**config.mk**
```make
export PLATFORM = ihp-sg13g2
export DESIGN_NAME = step_profile_gen
export DESIGN_NICKNAME = d
export VERILOG_FILES = /design/src/rtl/step_profile_gen_pkg.sv /design/src/rtl/step_period_timer.sv /design/src/rtl/step_profile_gen.sv
export SDC_FILE = /design/constraint.sdc
export NUM_CORES = 1
export LEC_CHECK = 0
export BUFFER_PORTS_ARGS = -buffer_cell sg13g2_buf_2
export CAP_MARGIN = 10
export CORE_AREA = 18 18 269 297
export DETAILED_ROUTE_END_ITERATION = 7
export DIE_AREA = 0 0 287 315
export HOLD_SLACK_MARGIN = 0.06
export SLEW_MARGIN = 40
export SYNTH_ARGS = -nofsm -noshare
export SYNTH_HDL_FRONTEND = slang
export SYNTH_HIERARCHICAL = 1
export SYNTH_SLANG_ARGS = --single-unit
```
**constraint.sdc**
```tcl
create_clock -name clk -period 3.6 [get_ports clk]
set_clock_uncertainty 0.05 [all_clocks]
set_input_delay 1.08 -clock clk [delete_from_list [all_inputs] [get_ports clk]]
set_output_delay 1.08 -clock clk [all_outputs]
set_load 0.1 [all_outputs]
```
**src/rtl/step_profile_gen_pkg.sv**
```systemverilog
// Shared motion definitions: FSM states, default widths and direction encoding.
package step_profile_gen_pkg;

  localparam int COUNT_W_DEF  = 16;
  localparam int PERIOD_W_DEF = 24;

  localparam logic DIR_FWD = 1'b1;
  localparam logic DIR_REV = 1'b0;

  typedef enum logic [1:0] {
    ST_IDLE,
    ST_SETUP,
    ST_RUN,
    ST_HOLD
  } state_t;

endpackage

```
**src/rtl/step_period_timer.sv**
```systemverilog
// Times one step period: registered pulse for the first PULSE_W cycles, strobe on the last cycle.
module step_period_timer #(
  parameter int PERIOD_W = 24,
  parameter int PULSE_W  = 8
) (
  input  logic                clk,
  input  logic                rst_n,
  input  logic                load,
  input  logic                clear,
  input  logic [PERIOD_W-1:0] period,
  output logic                pulse,
  output logic                period_end
);

  logic [PERIOD_W-1:0] cnt_q, cnt_d;
  logic [PERIOD_W-1:0] per_q, per_d;
  logic                active_q, active_d;
  logic                pulse_q, pulse_d;

  assign period_end = active_q && (cnt_q == per_q - PERIOD_W'(1));
  assign pulse      = pulse_q;

  always_comb begin
    cnt_d    = cnt_q;
    per_d    = per_q;
    active_d = active_q;
    if (load) begin
      cnt_d    = '0;
      per_d    = period;
      active_d = 1'b1;
    end else if (clear) begin
      cnt_d    = '0;
      active_d = 1'b0;
    end else if (active_q && !period_end) begin
      cnt_d = cnt_q + PERIOD_W'(1);
    end
    // Clearing drops the pulse on the next edge, truncating one in progress.
    pulse_d = active_d && (cnt_d < PERIOD_W'(PULSE_W));
  end

  always_ff @(posedge clk or negedge rst_n) begin
    if (!rst_n) begin
      cnt_q    <= '0;
      per_q    <= '0;
      active_q <= 1'b0;
      pulse_q  <= 1'b0;
    end else begin
      cnt_q    <= cnt_d;
      per_q    <= per_d;
      active_q <= active_d;
      pulse_q  <= pulse_d;
    end
  end

endmodule

```
**src/rtl/step_profile_gen.sv**
```systemverilog
// Trapezoidal step-pulse generator with enable/direction sequencing for a stepper phase driver.
module step_profile_gen
  import step_profile_gen_pkg::*;
#(
  parameter int COUNT_W      = COUNT_W_DEF,
  parameter int PERIOD_W     = PERIOD_W_DEF,
  parameter int START_PERIOD = 50000,
  parameter int ACCEL_STEP   = 500,
  parameter int PULSE_W      = 8,
  parameter int SETUP_CYC    = 16,
  parameter int HOLD_CYC     = 1000
) (
  input  logic                clk,
  input  logic                rst_n,
  input  logic                cmd_valid,
  output logic                cmd_ready,
  input  logic [COUNT_W-1:0]  cmd_steps,
  input  logic                cmd_dir,
  input  logic [PERIOD_W-1:0] cmd_min_period,
  input  logic                abort,
  output logic                step,
  output logic                direction,
  output logic                enable,
  output logic                busy,
  output logic                done,
  output logic [COUNT_W-1:0]  steps_done
);

  localparam logic [PERIOD_W-1:0] START_P = PERIOD_W'(START_PERIOD);
  localparam logic [PERIOD_W-1:0] ACCEL_P = PERIOD_W'(ACCEL_STEP);
  localparam logic [PERIOD_W-1:0] FLOOR_P = PERIOD_W'(PULSE_W + 1);

  state_t              state_q, state_d;
  logic                dir_q, dir_d;
  logic [COUNT_W-1:0]  steps_q, steps_d;
  logic [COUNT_W-1:0]  ramp_cnt_q, ramp_cnt_d;
  logic [COUNT_W-1:0]  steps_done_q, steps_done_d;
  logic [PERIOD_W-1:0] eff_min_q, eff_min_d;
  logic [PERIOD_W-1:0] cur_period_q, cur_period_d;
  logic [PERIOD_W-1:0] phase_q, phase_d;
  logic                enable_q, enable_d;
  logic                done_q, done_d;
  logic                cmd_ready_q, cmd_ready_d;
  logic                busy_q, busy_d;

  logic                tmr_load, tmr_clear, tmr_pulse, tmr_end;
  logic [COUNT_W-1:0]  rem;
  logic [PERIOD_W:0]   slow_sum;
  logic [PERIOD_W-1:0] slow_per, fast_diff, fast_per;

  step_period_timer #(
    .PERIOD_W (PERIOD_W),
    .PULSE_W  (PULSE_W)
  ) u_timer (
    .clk        (clk),
    .rst_n      (rst_n),
    .load       (tmr_load),
    .clear      (tmr_clear),
    .period     (cur_period_d),
    .pulse      (tmr_pulse),
    .period_end (tmr_end)
  );

  // Saturating ramp candidates: one step slower (capped at START) and one step faster (floored at eff_min).
  always_comb begin
    rem       = steps_q - steps_done_q;
    slow_sum  = {1'b0, cur_period_q} + {1'b0, ACCEL_P};
    slow_per  = (slow_sum > {1'b0, START_P}) ? START_P : slow_sum[PERIOD_W-1:0];
    fast_diff = (cur_period_q > ACCEL_P) ? (cur_period_q - ACCEL_P) : '0;
    fast_per  = (fast_diff < eff_min_q) ? eff_min_q : fast_diff;
  end

  always_comb begin
    state_d      = state_q;
    dir_d        = dir_q;
    steps_d      = steps_q;
    ramp_cnt_d   = ramp_cnt_q;
    steps_done_d = steps_done_q;
    eff_min_d    = eff_min_q;
    cur_period_d = cur_period_q;
    phase_d      = phase_q;
    enable_d     = enable_q;
    done_d       = 1'b0;
    tmr_load     = 1'b0;
    tmr_clear    = 1'b0;
    case (state_q)
      ST_IDLE: begin
        if (cmd_valid && cmd_ready_q) begin
          dir_d        = cmd_dir ? DIR_FWD : DIR_REV;
          steps_d      = cmd_steps;
          eff_min_d    = (cmd_min_period < FLOOR_P) ? FLOOR_P :
                         (cmd_min_period > START_P) ? START_P : cmd_min_period;
          cur_period_d = START_P;
          ramp_cnt_d   = '0;
          steps_done_d = '0;
          phase_d      = '0;
          if (cmd_steps == '0) begin
            done_d = 1'b1;
          end else begin
            state_d  = ST_SETUP;
            enable_d = 1'b1;
          end
        end
      end
      ST_SETUP: begin
        if (abort) begin
          state_d = ST_HOLD;
          phase_d = '0;
        end else if (phase_q == PERIOD_W'(SETUP_CYC - 1)) begin
          state_d      = ST_RUN;
          tmr_load     = 1'b1;
          steps_done_d = steps_done_q + COUNT_W'(1);
        end else begin
          phase_d = phase_q + PERIOD_W'(1);
        end
      end
      ST_RUN: begin
        if (abort || (tmr_end && rem == '0)) begin
          state_d   = ST_HOLD;
          tmr_clear = 1'b1;
          phase_d   = '0;
        end else if (tmr_end) begin
          if (rem <= ramp_cnt_q) begin
            cur_period_d = slow_per;
            ramp_cnt_d   = ramp_cnt_q - COUNT_W'(1);
          end else if (cur_period_q > eff_min_q) begin
            cur_period_d = fast_per;
            ramp_cnt_d   = ramp_cnt_q + COUNT_W'(1);
          end
          tmr_load     = 1'b1;
          steps_done_d = steps_done_q + COUNT_W'(1);
        end
      end
      ST_HOLD: begin
        if (phase_q == PERIOD_W'(HOLD_CYC - 1)) begin
          state_d  = ST_IDLE;
          enable_d = 1'b0;
          done_d   = 1'b1;
        end else begin
          phase_d = phase_q + PERIOD_W'(1);
        end
      end
      default: state_d = ST_IDLE;
    endcase
    cmd_ready_d = (state_d == ST_IDLE);
    busy_d      = (state_d != ST_IDLE);
  end

  always_ff @(posedge clk or negedge rst_n) begin
    if (!rst_n) begin
      state_q      <= ST_IDLE;
      dir_q        <= DIR_REV;
      steps_q      <= '0;
      ramp_cnt_q   <= '0;
      steps_done_q <= '0;
      eff_min_q    <= '0;
      cur_period_q <= '0;
      phase_q      <= '0;
      enable_q     <= 1'b0;
      done_q       <= 1'b0;
      cmd_ready_q  <= 1'b0;
      busy_q       <= 1'b0;
    end else begin
      state_q      <= state_d;
      dir_q        <= dir_d;
      steps_q      <= steps_d;
      ramp_cnt_q   <= ramp_cnt_d;
      steps_done_q <= steps_done_d;
      eff_min_q    <= eff_min_d;
      cur_period_q <= cur_period_d;
      phase_q      <= phase_d;
      enable_q     <= enable_d;
      done_q       <= done_d;
      cmd_ready_q  <= cmd_ready_d;
      busy_q       <= busy_d;
    end
  end

  assign step       = tmr_pulse;
  assign direction  = dir_q;
  assign enable     = enable_q;
  assign busy       = busy_q;
  assign done       = done_q;
  assign cmd_ready  = cmd_ready_q;
  assign steps_done = steps_done_q;

endmodule

```
=== After elaboration in Yosys (flattened, before gate mapping) ===
Index checks and enable logic that the tools add are counted.

* Output and inout bits: 22
* Register bits: 177
* Word-level logic and storage cells: 126
* Bits of input ports: 45

* Muxes and demuxes: 56
* Reduce and logical (&&, ||, !) cells: 20
* Add/sub/neg operators: 9
* Magnitude comparators: 8
* Eq/ne operators: 17

{| class="wikitable"
|+ Operators by type and width
! cell !! number
|-
| two-way mux 24 bit || 18
|-
| two-way mux 16 bit || 9
|-
| one-hot mux 24 bit (4 select lines) || 1
|-
| adder 24 x 1 -> 24 bit, second input constant || 2
|-
| < comparator 24 x 4 -> 1 bit, second input constant || 2
|-
| one-hot mux 16 bit (3 select lines) || 1
|-
| one-hot mux 24 bit (2 select lines) || 1
|-
| adder 16 x 1 -> 16 bit, second input constant || 2
|-
| zero test 16 bit || 2
|-
| one-hot mux 16 bit (2 select lines) || 1
|-
| adder 24 x 9 -> 25 bit, second input constant || 1
|-
| > comparator 25 x 16 -> 1 bit, second input constant || 1
|-
| equality test 24 x 10 -> 1 bit, second input constant || 1
|-
| equality test 24 bit || 1
|-
| equality test 24 x 4 -> 1 bit, second input constant || 1
|-
| > comparator 24 x 16 -> 1 bit, second input constant || 1
|-
| > comparator 24 bit || 1
|-
| > comparator 24 x 9 -> 1 bit, second input constant || 1
|-
| < comparator 24 bit || 1
|-
| subtractor 24 x 1 -> 24 bit, second input constant || 1
|-
| subtractor 24 x 9 -> 24 bit, second input constant || 1
|-
| != test 2 bit, second input constant || 9
|-
| less-or-equal comparator 16 bit || 1
|-
| subtractor 16 x 1 -> 16 bit, second input constant || 1
|-
| other kinds (18) || 49
|}

=== Logic depth before layout (Yosys ltp) ===
Gate-level depths: netlist of the first run.

* Word-level depth: 11
* Gate-level depth with buffers: 26
* Depth with buffers taken out: 21

=== By module ===
Netlist of the first run, hierarchy kept.

{| class="wikitable"
|+ Modules (own cells, without submodules)
! module !! cells an instance !! area each (um2) !! sequential area each (um2) !! times used
|-
| step_profile_gen || 1422 || 18403.5 || 5829.7 || 1
|-
| step_period_timer || 334 || 5655.4 || 2449.4 || 1
|}

=== Worst setup path before layout of the first run ===
OpenSTA, ideal clock, no wires.

* Path type: register to register
* Start: register u_timer.per_q[0]
* End: register u_timer.per_q[0]
* Arrival time: 3008 ps
* Stages on the path, launching flop included: 25
* Library setup time: 122 ps
* Clock period less this slack: 3180 ps
* Setup slack: 420 ps
* Data required time: 3428 ps
* Buffers on the path: 6
* Path through: dfrbpq_1 nor4_2 nand3_1 buf_4 nor4_2 mux2_1 nand4_1 or4_1 buf_4 buf_4 inv_1 and4_1 nand3b_1 nor2b_1 nand4_1 nor4_2 a21o_1 buf_1 a21o_1 buf_8 nor2_2 buf_8 a221oi_1 o21ai_1 mux2_1

* Longest elaborated chain between the ends: 7
* Elaborated cells on any way between the ends: 11
* Those cells by class: add/sub (1); eq/ne (1); mux (6); reduce/logical (3)

{| class="wikitable"
|+ Ends and longest elaborated chain
! item !! line !! RTL
|-
| start, declared || step_period_timer.sv:16 || <nowiki>logic [PERIOD_W-1:0] per_q, per_d;</nowiki>
|-
| start signal, assigned || step_period_timer.sv:49 || <nowiki>per_q <= per_d;</nowiki>
|-
| subtractor 24 x 1 -> 24 bit (*) || step_period_timer.sv:20 || <nowiki>assign period_end = active_q && (cnt_q == per_q - PERIOD_W'(1));</nowiki>
|-
| equality test 24 bit (*) || step_period_timer.sv:20 ||
|-
| logical AND 1 bit (*) || step_period_timer.sv:20 ||
|-
| via tmr_end || step_profile_gen.sv:46 || <nowiki>logic tmr_load, tmr_clear, tmr_pulse, tmr_end;</nowiki>
|-
| logical AND 1 bit || step_profile_gen.sv:118 || <nowiki>if (abort || (tmr_end && rem == '0)) begin</nowiki>
|-
| logical OR 1 bit || step_profile_gen.sv:118 ||
|-
| two-way mux 24 bit (*) || step_profile_gen.sv:118 ||
|-
| one-hot mux 24 bit (2 select lines) (*) || step_profile_gen.sv:86 || <nowiki>case (state_q)</nowiki>
|-
| via cur_period_d[0] || step_profile_gen.sv:39 || <nowiki>logic [PERIOD_W-1:0] cur_period_q, cur_period_d;</nowiki>
|}

The timed path passes the listed nets; every way through them passes the cells marked *.
A chain may end at the register's enable or synchronous reset.

=== Final worst setup path of the first run ===
* Start: register u_timer.per_q[1]
* End: register u_timer.per_q[0]

Same word-level chain as after synthesis.

==> impl_metrics.toml, run 1 <==
[layout]
fill_cells = 4407
final_cells = 1887
antennaDiodeCount = 0
syn_to_final_growth_pct = 8.34
layout-drive-gt1-share_pct = 8.85
fin_area_mm2 = 0.0261
nets = 1925

[clocking]
clk_pin_slew_ns = 0.03
clock_sinks = 169
cts_buffers = 49
clockBufferDepth = 3
htreeDepth = 5
root_buffer = "buf_8"
holdBufCountCts = 0
clock_latency_ns = 0.38
cts_tree = "built"

[placed_design]
dp_cells = 1818
numPortBuffers = 66
gp_congestion = 0.487
dp_hpwl_um = 41800
postPlaceCellArea_mm2 = 0.0243

[timing]
finalSetupViolCount = 0
finalHoldViolations = 0
timing.hold.ws_ns = 0.247
slew_headroom_pct = 84.6
finalCritPeriodShare_pct = 95.0
setup_tns_ns = 0
slew_viol_final = 0
finalCriticalPeriod_ns = 3.42
fmax_mhz = 293
drv_fanout = 1
tightest_slew_ns = 0.385

[worst_setup_path]
crit_type = "reg2reg"
cp.arrival_ns = 3.62
cp.required_ns = 3.80
endpoint_kind = "register"
slowest_delay_ns = 0.29
path_cells = "nor4_2 -> buf_2 -> xnor2_1 -> nand4_1 -> nor4_2 -> nand4_1 -> or4_1 -> inv_2 -> and4_1 -> nand3b_1 -> nor2b_1 -> nand4_1 -> nor4_2 -> buf_2 -> a21o_1 -> a21o_2 -> nor2_2 -> a221oi_1 -> o21ai_1 -> mux2_1"
cp_max_fo = 6
slowest_stage = "a221oi_1"
critPathLaunchType = "register"

[synthesis]
synth_nets = 1801
netlist_area_mm2 = 0.0241
synth.most_common_cell = "o21ai_1"
synth_top_area_share_pct = 34.4
synth_seq_cells = 169
syn_avg_cell_area_um2 = 13.7
synth_seq_area_share_pct = 34.4
syn_inst = 1756
synth.distinct_cells = 37
synth_top_area_cell = "dfrbpq_1"
synth_common_cells = "171 x o21ai_1, 169 x dfrbpq_1, 162 x nor2_1"
synth_flop_cell = "dfrbpq_1"
netlist_top_cells_area = "dfrbpq_1 34%, o21ai_1 6.4%, nor2_1 4.9%, mux2_1 4.4%, nand2_1 3.9%"
yosys_warnings = 4

[grt]
grt_pass1_wl_um = 83400
grt.total_usage_pct = 7.60
grt_max_degree = 17
gr-total-overflow = 0
antenna_found_initial = 0
grt_pass1_vias = 12500

[routing]
via_per_inst = 6.87
drtPass1Iterations = 5
num_vias = 13000
drtIter0Drc = 1033
finalWirelength_um = 52800
drc = 0
ant_nets = 0
wl_per_cell_um = 28.0

[job]
maxCapViolCount = 0

[status]
status = "finished with violations"
violations = "max-fanout violations"

[floorplanning]
dieArea_mm2 = 0.0904
die_y_um = 315
initial_core_util_pct = 34.8
tapCellCount = 0
core_area_mm2 = 0.0691
dieWidth_um = 287
row_count = 73
pin_count = 67

[hold_path]
min_path_type = "reg2reg"

[power]
fin_total_pwr_mw = 4.72
ir_drop_v = 0.00385
p_per_area_mw_per_mm2 = 181
leakage_nw = 2820
-- logic make-up after synthesis --
| group | count (synthesis) | synth area share, % |
|---|---|---|
| flip-flops | 169 | 34.4 |
| buffers and inverters | 221 | 7.34 |
| multiplexers | 58 | 4.37 |
| XOR/XNOR | 96 | 5.79 |
| AND/OR/NAND/NOR | 819 | 31.5 |
| AO/OA/AOI/OAI | 393 | 16.6 |
-- per-layer routing --
layer	track usage [%]	routed length [µm]	vias to the layer above
Metal5	0	55	-
Metal4	0.170	2830	6
Metal3	11.7	22600	463
Metal2	19.3	27300	5951
Metal1	-	-	6542
-- registers in the layout, indices dropped and copies added, names as in the netlist --
register          count
enable                1
cmd_ready             1
eff_min_q            16
direction             1
steps_done           16
steps_q              16
u_timer/pulse         1
u_timer/active_q      1
u_timer/cnt_q        24
cur_period_q         24
ramp_cnt_q           16
phase_q              24
busy                  1
u_timer/per_q        24
state_q               2
done                  1
-- final timing paths --
path	endpoint	slack (ns)	from	cells past startpoint
setup / recovery	u_timer/per_q[0]	0.18	u_timer/per_q[1]	20
hold / removal	phase_q[23]	0.25	phase_q[23]	1
setup reg to reg	u_timer/per_q[0]	0.18	u_timer/per_q[1]	20
hold reg to reg	phase_q[23]	0.25	phase_q[23]	1
max in group asynchronous	ramp_cnt_q[10]	1.80	rst_n	4
min in group asynchronous	phase_q[0]	0.95	rst_n	1
-- critical path, delay by kind of cell (launching register included) --
family | cells | cell delay (ns)
multiplexers | 1 | 0.13
XOR/XNOR | 1 | 0.10
AO/OA/AOI/OAI | 4 | 0.66
AND/OR/NAND/NOR | 11 | 1.76
buffers and inverters | 3 | 0.38
flip-flops | 1 | 0.22
-- timing repair --
item	4_1_cts	5_1_grt
pin swaps	1	12
setup buffers	1	10
endpoints found under the setup margin	14	109
gates resized for setup	0	21
-- power by group --
| group | switching, mW | total (mW) | internal [mW] |
|---|---|---|---|
| registers | 0.0318 | 2.55 | 2.52 |
| clock network | 0.649 | 1.98 | 1.33 |
| logic | 0.112 | 0.190 | 0.0775 |
| total | 0.793 | 4.72 | 3.92 |
-- final cells by class --
cell class / instances / area, µm² / share of cell area [%]
inverter: 77 / 423 / 1.62
timing repair buffer: 217 / 1750 / 6.70
sequential: 169 / 8280 / 31.8
clock inverter: 9 / 49.0 / 0.188
clock buffer: 49 / 1500 / 5.77
multi-input combinational: 1366 / 14100 / 54.0
-- cells in the final DEF, fill, tap and decap left out, drive strengths merged, types with 47 or more instances in the layout --
master  instances
a21oi         103
a22oi          47
and2           72
buf           266
dfrbpq        169
inv            86
mux2           58
nand2         131
nand2b         54
nand3          95
nor2          165
nor3           55
nor4           47
o21ai         171
xnor2          58
-- stage by stage --
step           setup slack, ns  utilization, %
6_report                 0.182            37.7
5_1_grt                -0.0313            37.7
4_1_cts                 0.0361            37.5
3_3_place_gp             0.104            35.2
3_5_place_dp           -0.0540            35.2
2_1_floorplan            0.420               -
Note: power is estimated with default switching activity, not from simulation.
==> inputs of run 2 (changes only) <==
==> constraint.sdc (replaced) <==
create_clock -name clk -period 2.9 [get_ports clk]
set_clock_uncertainty 0.05 [all_clocks]
set_input_delay 0.87 -clock clk [delete_from_list [all_inputs] [get_ports clk]]
set_output_delay 0.87 -clock clk [all_outputs]
set_load 0.1 [all_outputs]
==> run 2 against run 1 <==
  * The run ends with max-fanout violations, negative setup slack unresolved
  * Register-to-register slack lost 0.51 ns
  * Cell area grew 10%
  * Worst setup slack lost 0.51 ns
  * Combinational power grew 54%
  * Die area is the same
  * First-iteration DRC count shrank 3.8%
  * Final cell count grew 11%
  * Clock-buffer cell count grew 1
  * Largest power group unchanged
==> impl_metrics.toml, run 2 (synthesized netlist as in run 1, its figures left out) <==
[status]
status = "finished with violations"
violations = "max-fanout violations, negative setup slack"

[floorplanning]
dieArea_mm2 = 0.0904
row_count = 73
core_area_mm2 = 0.0691
initial_core_util_pct = 34.8
pin_count = 67
dieWidth_um = 287
tapCellCount = 0
die_y_um = 315

[timing]
slew_headroom_pct = 84.8
timing.hold.ws_ns = 0.256
worst_slack_ns = -0.332
finalCriticalPeriod_ns = 3.23
slew_viol_final = 0
drv_fanout = 1
tightest_slew_ns = 0.381
finalHoldViolations = 0
rsz0062_at_grt = "yes"
fmax_mhz = 309
finalSetupViolCount = 127
finalCritPeriodShare_pct = 111

[grt]
grt_max_degree = 17
grt.total_usage_pct = 8.25
gr-total-overflow = 0
antenna_found_initial = 0
grt_pass1_wl_um = 89600
grt_pass1_vias = 13500

[layout]
layout-drive-gt1-share_pct = 15.0
final_cell_mix = "277 x buf_1, 171 x o21ai_1, 159 x dfrbpq_1"
seq_area_mm2 = 0.00830
antennaDiodeCount = 0
multi_input_area_mm2 = 0.0144
nets = 2134
syn_to_final_growth_pct = 19.2
final_common_cell = "buf_1"
fill_cells = 4327

[worst_setup_path]
cp_max_fo = 5
endpoint_kind = "register"
path_delay_family = "simple AND/OR/NAND/NOR gates"
cp.arrival_ns = 3.45
path_cells = "nor4_2 -> buf_2 -> xnor2_1 -> nand4_1 -> nor4_2 -> nand4_1 -> or4_1 -> inv_4 -> and4_1 -> nand3b_1 -> nor2b_1 -> nand4_1 -> nor4_2 -> buf_2 -> a21oi_2 -> buf_2 -> nor2_2 -> inv_4 -> or2_2 -> nor2_2 -> nand3_1 -> nand2b_1 -> nor3_1 -> and4_1"
critPathLaunchType = "register"
slowest_stage = "or4_1"
crit_type = "reg2reg"
cp.required_ns = 3.12
slowest_delay_ns = 0.29
path_buf_inv = 5

[clocking]
holdBufCountCts = 0
cts_buffers = 49
clock_sinks = 169
htreeDepth = 5
cts_tree = "built"
clock_latency_ns = 0.39
clk_pin_slew_ns = 0.03
clockBufferDepth = 3
root_buffer = "buf_8"

[routing]
dr_wl_metal3_um = 24200
wl_metal4_um = 2550
wl_per_cell_um = 27.0
num_vias = 13900
drc = 0
finalWirelength_um = 56600
ant_nets = 0
drtIter0Drc = 994
metal2_length_um = 29800
drtPass1Iterations = 5
via_per_inst = 6.61

[power]
leakage_nw = 2690
pwr-share-seq_pct = 53.3
p_clk_share_pct = 41.8
fin_total_pwr_mw = 5.95
p_int_mw = 4.91
power_frac_comb_pct = 4.9
net-switching-power_mw = 1.03
p_per_area_mw_per_mm2 = 208
ir_drop_v = 0.00454
swShare_pct = 17.4

[placed_design]
numPortBuffers = 66
dp_hpwl_um = 44100
gp_congestion = 0.498

[job]
maxCapViolCount = 0

[hold_path]
min_path_type = "reg2reg"
==> run 2: area by class of cell <==
| class | instances | share of cell area, % |
|---|---|---|
| Inverter | 77 | 1.50 |
| Clock inverter | 9 | 0.171 |
| Timing Repair Buffer | 426 | 13.9 |
| Clock buffer | 50 | 5.27 |
| Multi-Input combinational cell | 1366 | 50.2 |
| Sequential cell | 169 | 28.9 |
==> run 2: repair_timing <==
action / 4_1_cts / 5_1_grt
endpoints found under the setup margin: 132 / 133
endpoints found under the hold margin: 0 / 0
pin swaps: 65 / 45
setup buffers: 32 / 21
gates resized for setup: 115 / 50
==> run 2: metal layers <==
metal | GRT usage, % | part of all wire [%] | vias up
Metal1 | - | - | 6972
Metal2 | 21.1 | 53 | 6434
Metal3 | 12.6 | 43 | 453
Metal4 | 0.128 | 4.5 | 4
Metal5 | 0 | 0.016 | -
==> run 2: final timing paths <==
| check | depth (start not counted) | start | slack, ns | endpoint |
|---|---|---|---|---|
| min | 2 | phase_q[1] | 0.26 | phase_q[1] |
| min in group asynchronous | 1 | rst_n | 0.72 | busy |
| max | 24 | u_timer/per_q[1] | -0.33 | u_timer/pulse |
| max reg2reg | 24 | u_timer/per_q[1] | -0.33 | u_timer/pulse |
| max in group asynchronous | 4 | rst_n | 1.36 | eff_min_q[0] |
| min reg2reg | 2 | phase_q[1] | 0.26 | phase_q[1] |
==> run 2: power by group through the flow <==
stage	registers, mW	logic [mW]	clock network, mW
3_3_place_gp	3.19	0.236	0
3_5_place_dp	3.19	0.244	0
2_1_floorplan	3.18	0.141	0
6_report	3.17	0.292	2.49
4_1_cts	3.17	0.277	2.51
5_1_grt	3.17	0.319	2.63
==> run 2: stage by stage <==
step | cells | area (µm²) | TNS [ns] | setup slack [ns] | utilization (%)
after CTS | 2086 | 28400 | -28.10 | -0.317 | 41.0
after detailed placement | 2001 | 26000 | -35.42 | -0.385 | 37.5
after global routing | 2097 | 28700 | -50.91 | -0.517 | 41.5
final | 2097 | 28700 | -26.85 | -0.332 | 41.5
after global placement | 2001 | 26000 | -12.62 | -0.230 | 37.5
after floorplan | 1756 | 24200 | -0.743 | -0.105 | -
==> run 2: worst min-delay path: cells and delay by family (launching register included) <==
kind            cells  cell delay, ns
compound gates      2            0.08
flops               1            0.20
==> inputs of run 3 (changes only) <==
--- a/config.mk
+++ b/config.mk
@@ -7,9 +7,9 @@
 export LEC_CHECK = 0
 export BUFFER_PORTS_ARGS = -buffer_cell sg13g2_buf_2
 export CAP_MARGIN = 10
-export CORE_AREA = 18 18 269 297
+export CORE_AREA = 18 18 259 310
 export DETAILED_ROUTE_END_ITERATION = 7
-export DIE_AREA = 0 0 287 315
+export DIE_AREA = 0 0 277 328
 export HOLD_SLACK_MARGIN = 0.06
 export SLEW_MARGIN = 40
 export SYNTH_ARGS = -nofsm -noshare
==> run 3 against run 2 <==
  * The flow still finishes with violations (max-fanout violations, negative setup slack)
  * Core utilization down 0.43 points
  * Worst hold slack worse by 0.0072 ns
  * Via count rose by 0.44%
  * Sequential power hardly changed
  * Sequential share of layout area shrank 0.057 points
  * First-iteration DRC count grew 11%
  * Clock power is 38% higher
  * Register-to-register slack improved by 0.12 ns
  * Critical path depth is the same
  * Fmax is 3.7% higher
  * Critical endpoint is now u_timer/per_q[15]
  * Largest power group is now clock
==> impl_metrics.toml, run 3 (synthesized netlist as in run 1, its figures left out) <==
[power]
leakage_nw = 2740
fin_total_pwr_mw = 6.87
p_per_area_mw_per_mm2 = 239
ir_drop_v = 0.0162

[clocking]
clock_sinks = 169
htreeDepth = 5
cts_tree = "built"
clock_latency_ns = 0.29
cts_buffers = 49
clockBufferDepth = 3
root_buffer = "buf_16"
holdBufCountCts = 0
clk_pin_slew_ns = 0.02

[routing]
dr_wl_metal3_um = 22800
metal2_length_um = 29800
finalWirelength_um = 56200
drc = 0
via_per_inst = 6.69
drtIter0Drc = 1107
num_vias = 13900
wl_metal4_um = 3590
ant_nets = 0
wl_per_cell_um = 27.0
maxUsedRoutingLayer = "Metal5"
drtPass1Iterations = 7

[timing]
fmax_mhz = 321
worst_slack_ns = -0.216
drv_fanout = 1
finalCriticalPeriod_ns = 3.12
finalHoldViolations = 0
finalSetupViolCount = 125
finalCritPeriodShare_pct = 107
slew_headroom_pct = 87.1
slew_viol_final = 0
tightest_slew_ns = 0.322
setup_tns_ns = -13.90
rsz0062_at_grt = "yes"

[floorplanning]
dieWidth_um = 277
pin_count = 67
core_area_mm2 = 0.0700
die_y_um = 328
dieArea_mm2 = 0.0909
initial_core_util_pct = 34.4
tapCellCount = 0
row_count = 77

[worst_setup_path]
cp.arrival_ns = 3.24
endpoint_kind = "register"
crit_type = "reg2reg"
cp_max_fo = 5
critPathLaunchType = "register"
cp.required_ns = 3.02

[layout]
nets = 2119
final_common_cell = "buf_1"
final_cell_mix = "264 x buf_1, 171 x o21ai_1, 159 x dfrbpq_1"
fill_cells = 4385
antennaDiodeCount = 0
syn_to_final_growth_pct = 19.4
layout-drive-gt1-share_pct = 12.7

[grt]
grt.total_usage_pct = 8.11
grt_pass1_vias = 13200
gr-total-overflow = 0
antenna_found_initial = 0
grt_max_degree = 17
grt_pass1_wl_um = 88500

[placed_design]
numPortBuffers = 66
dp_hpwl_um = 44300
gp_congestion = 0.507

[status]
status = "finished with violations"
violations = "max-fanout violations, negative setup slack"

[hold_path]
min_path_type = "reg2reg"

[job]
maxCapViolCount = 0
-- run 3: repair_timing --
item,in CTS,in global routing
gates resized for setup,46,28
pin swaps,37,24
endpoints found under the setup margin,130,133
setup buffers,20,17
-- run 3: power by group --
part           total, mW  switching, mW  internal [mW]
registers           3.17         0.0380           3.14
logic              0.267          0.150          0.116
clock network       3.43          0.970           2.46
total               6.87           1.16           5.71
-- run 3: worst max-delay path, stage by stage, from the launching register on --
cell      delay (ns)
dfrbpq_2        0.18
nor4_2          0.17
buf_2           0.14
buf_1           0.08
nand3_1         0.08
xnor2_1         0.12
nor4_2          0.14
nand4_1         0.11
or4_1           0.26
inv_4           0.05
and4_1          0.14
nand3b_1        0.08
nor2b_1         0.08
nand4_1         0.14
nor4_2          0.19
buf_2           0.14
a21oi_2         0.08
buf_2           0.12
nand3_1         0.04
a21oi_1         0.05
a21o_2          0.18
buf_1           0.08
nand2_1         0.03
and3_2          0.15
mux2_1          0.10
-- run 3: final cells by class --
| cell class | instances | area (µm²) | area share [%] |
|---|---|---|---|
| timing repair buffer | 411 | 3550 | 12.3 |
| multi-input combinational | 1366 | 14200 | 49.4 |
| clock inverter | 9 | 49.0 | 0.171 |
| inverter | 77 | 426 | 1.48 |
| sequential | 169 | 8300 | 28.9 |
| clock buffer | 50 | 2230 | 7.76 |
-- run 3: layer usage --
metal,GRT usage (%),vias to the layer above
Metal2,21.7,6352
Metal4,0.309,6
Metal3,11.6,619
Metal5,0.0228,-
Metal1,-,6947
-- run 3: final timing paths --
kind                       depth (start not counted)        startpoint  slack (ns)           endpoint
max                                               24  u_timer/per_q[0]       -0.22  u_timer/per_q[15]
min                                                1       phase_q[23]        0.25        phase_q[23]
max reg2reg                                       24  u_timer/per_q[0]       -0.22  u_timer/per_q[15]
min reg2reg                                        1       phase_q[23]        0.25        phase_q[23]
max in group asynchronous                          4             rst_n        1.26       eff_min_q[5]
min in group asynchronous                          1             rst_n        0.82         phase_q[8]
-- run 3: through the flow --
| stage | area [µm²] | utilization (%) | hold WS [ns] | instances | setup slack [ns] |
|---|---|---|---|---|---|
| floorplan | 24200 | - | 0.216 | 1756 | -0.105 |
| global placement | 25800 | 36.9 | 0.240 | 1989 | -0.255 |
| detailed placement | 25800 | 36.9 | 0.243 | 1989 | -0.331 |
| CTS | 28500 | 40.7 | 0.249 | 2065 | -0.272 |
| global route | 28700 | 41.0 | 0.266 | 2082 | -0.447 |
| finish | 28700 | 41.0 | 0.248 | 2082 | -0.216 |
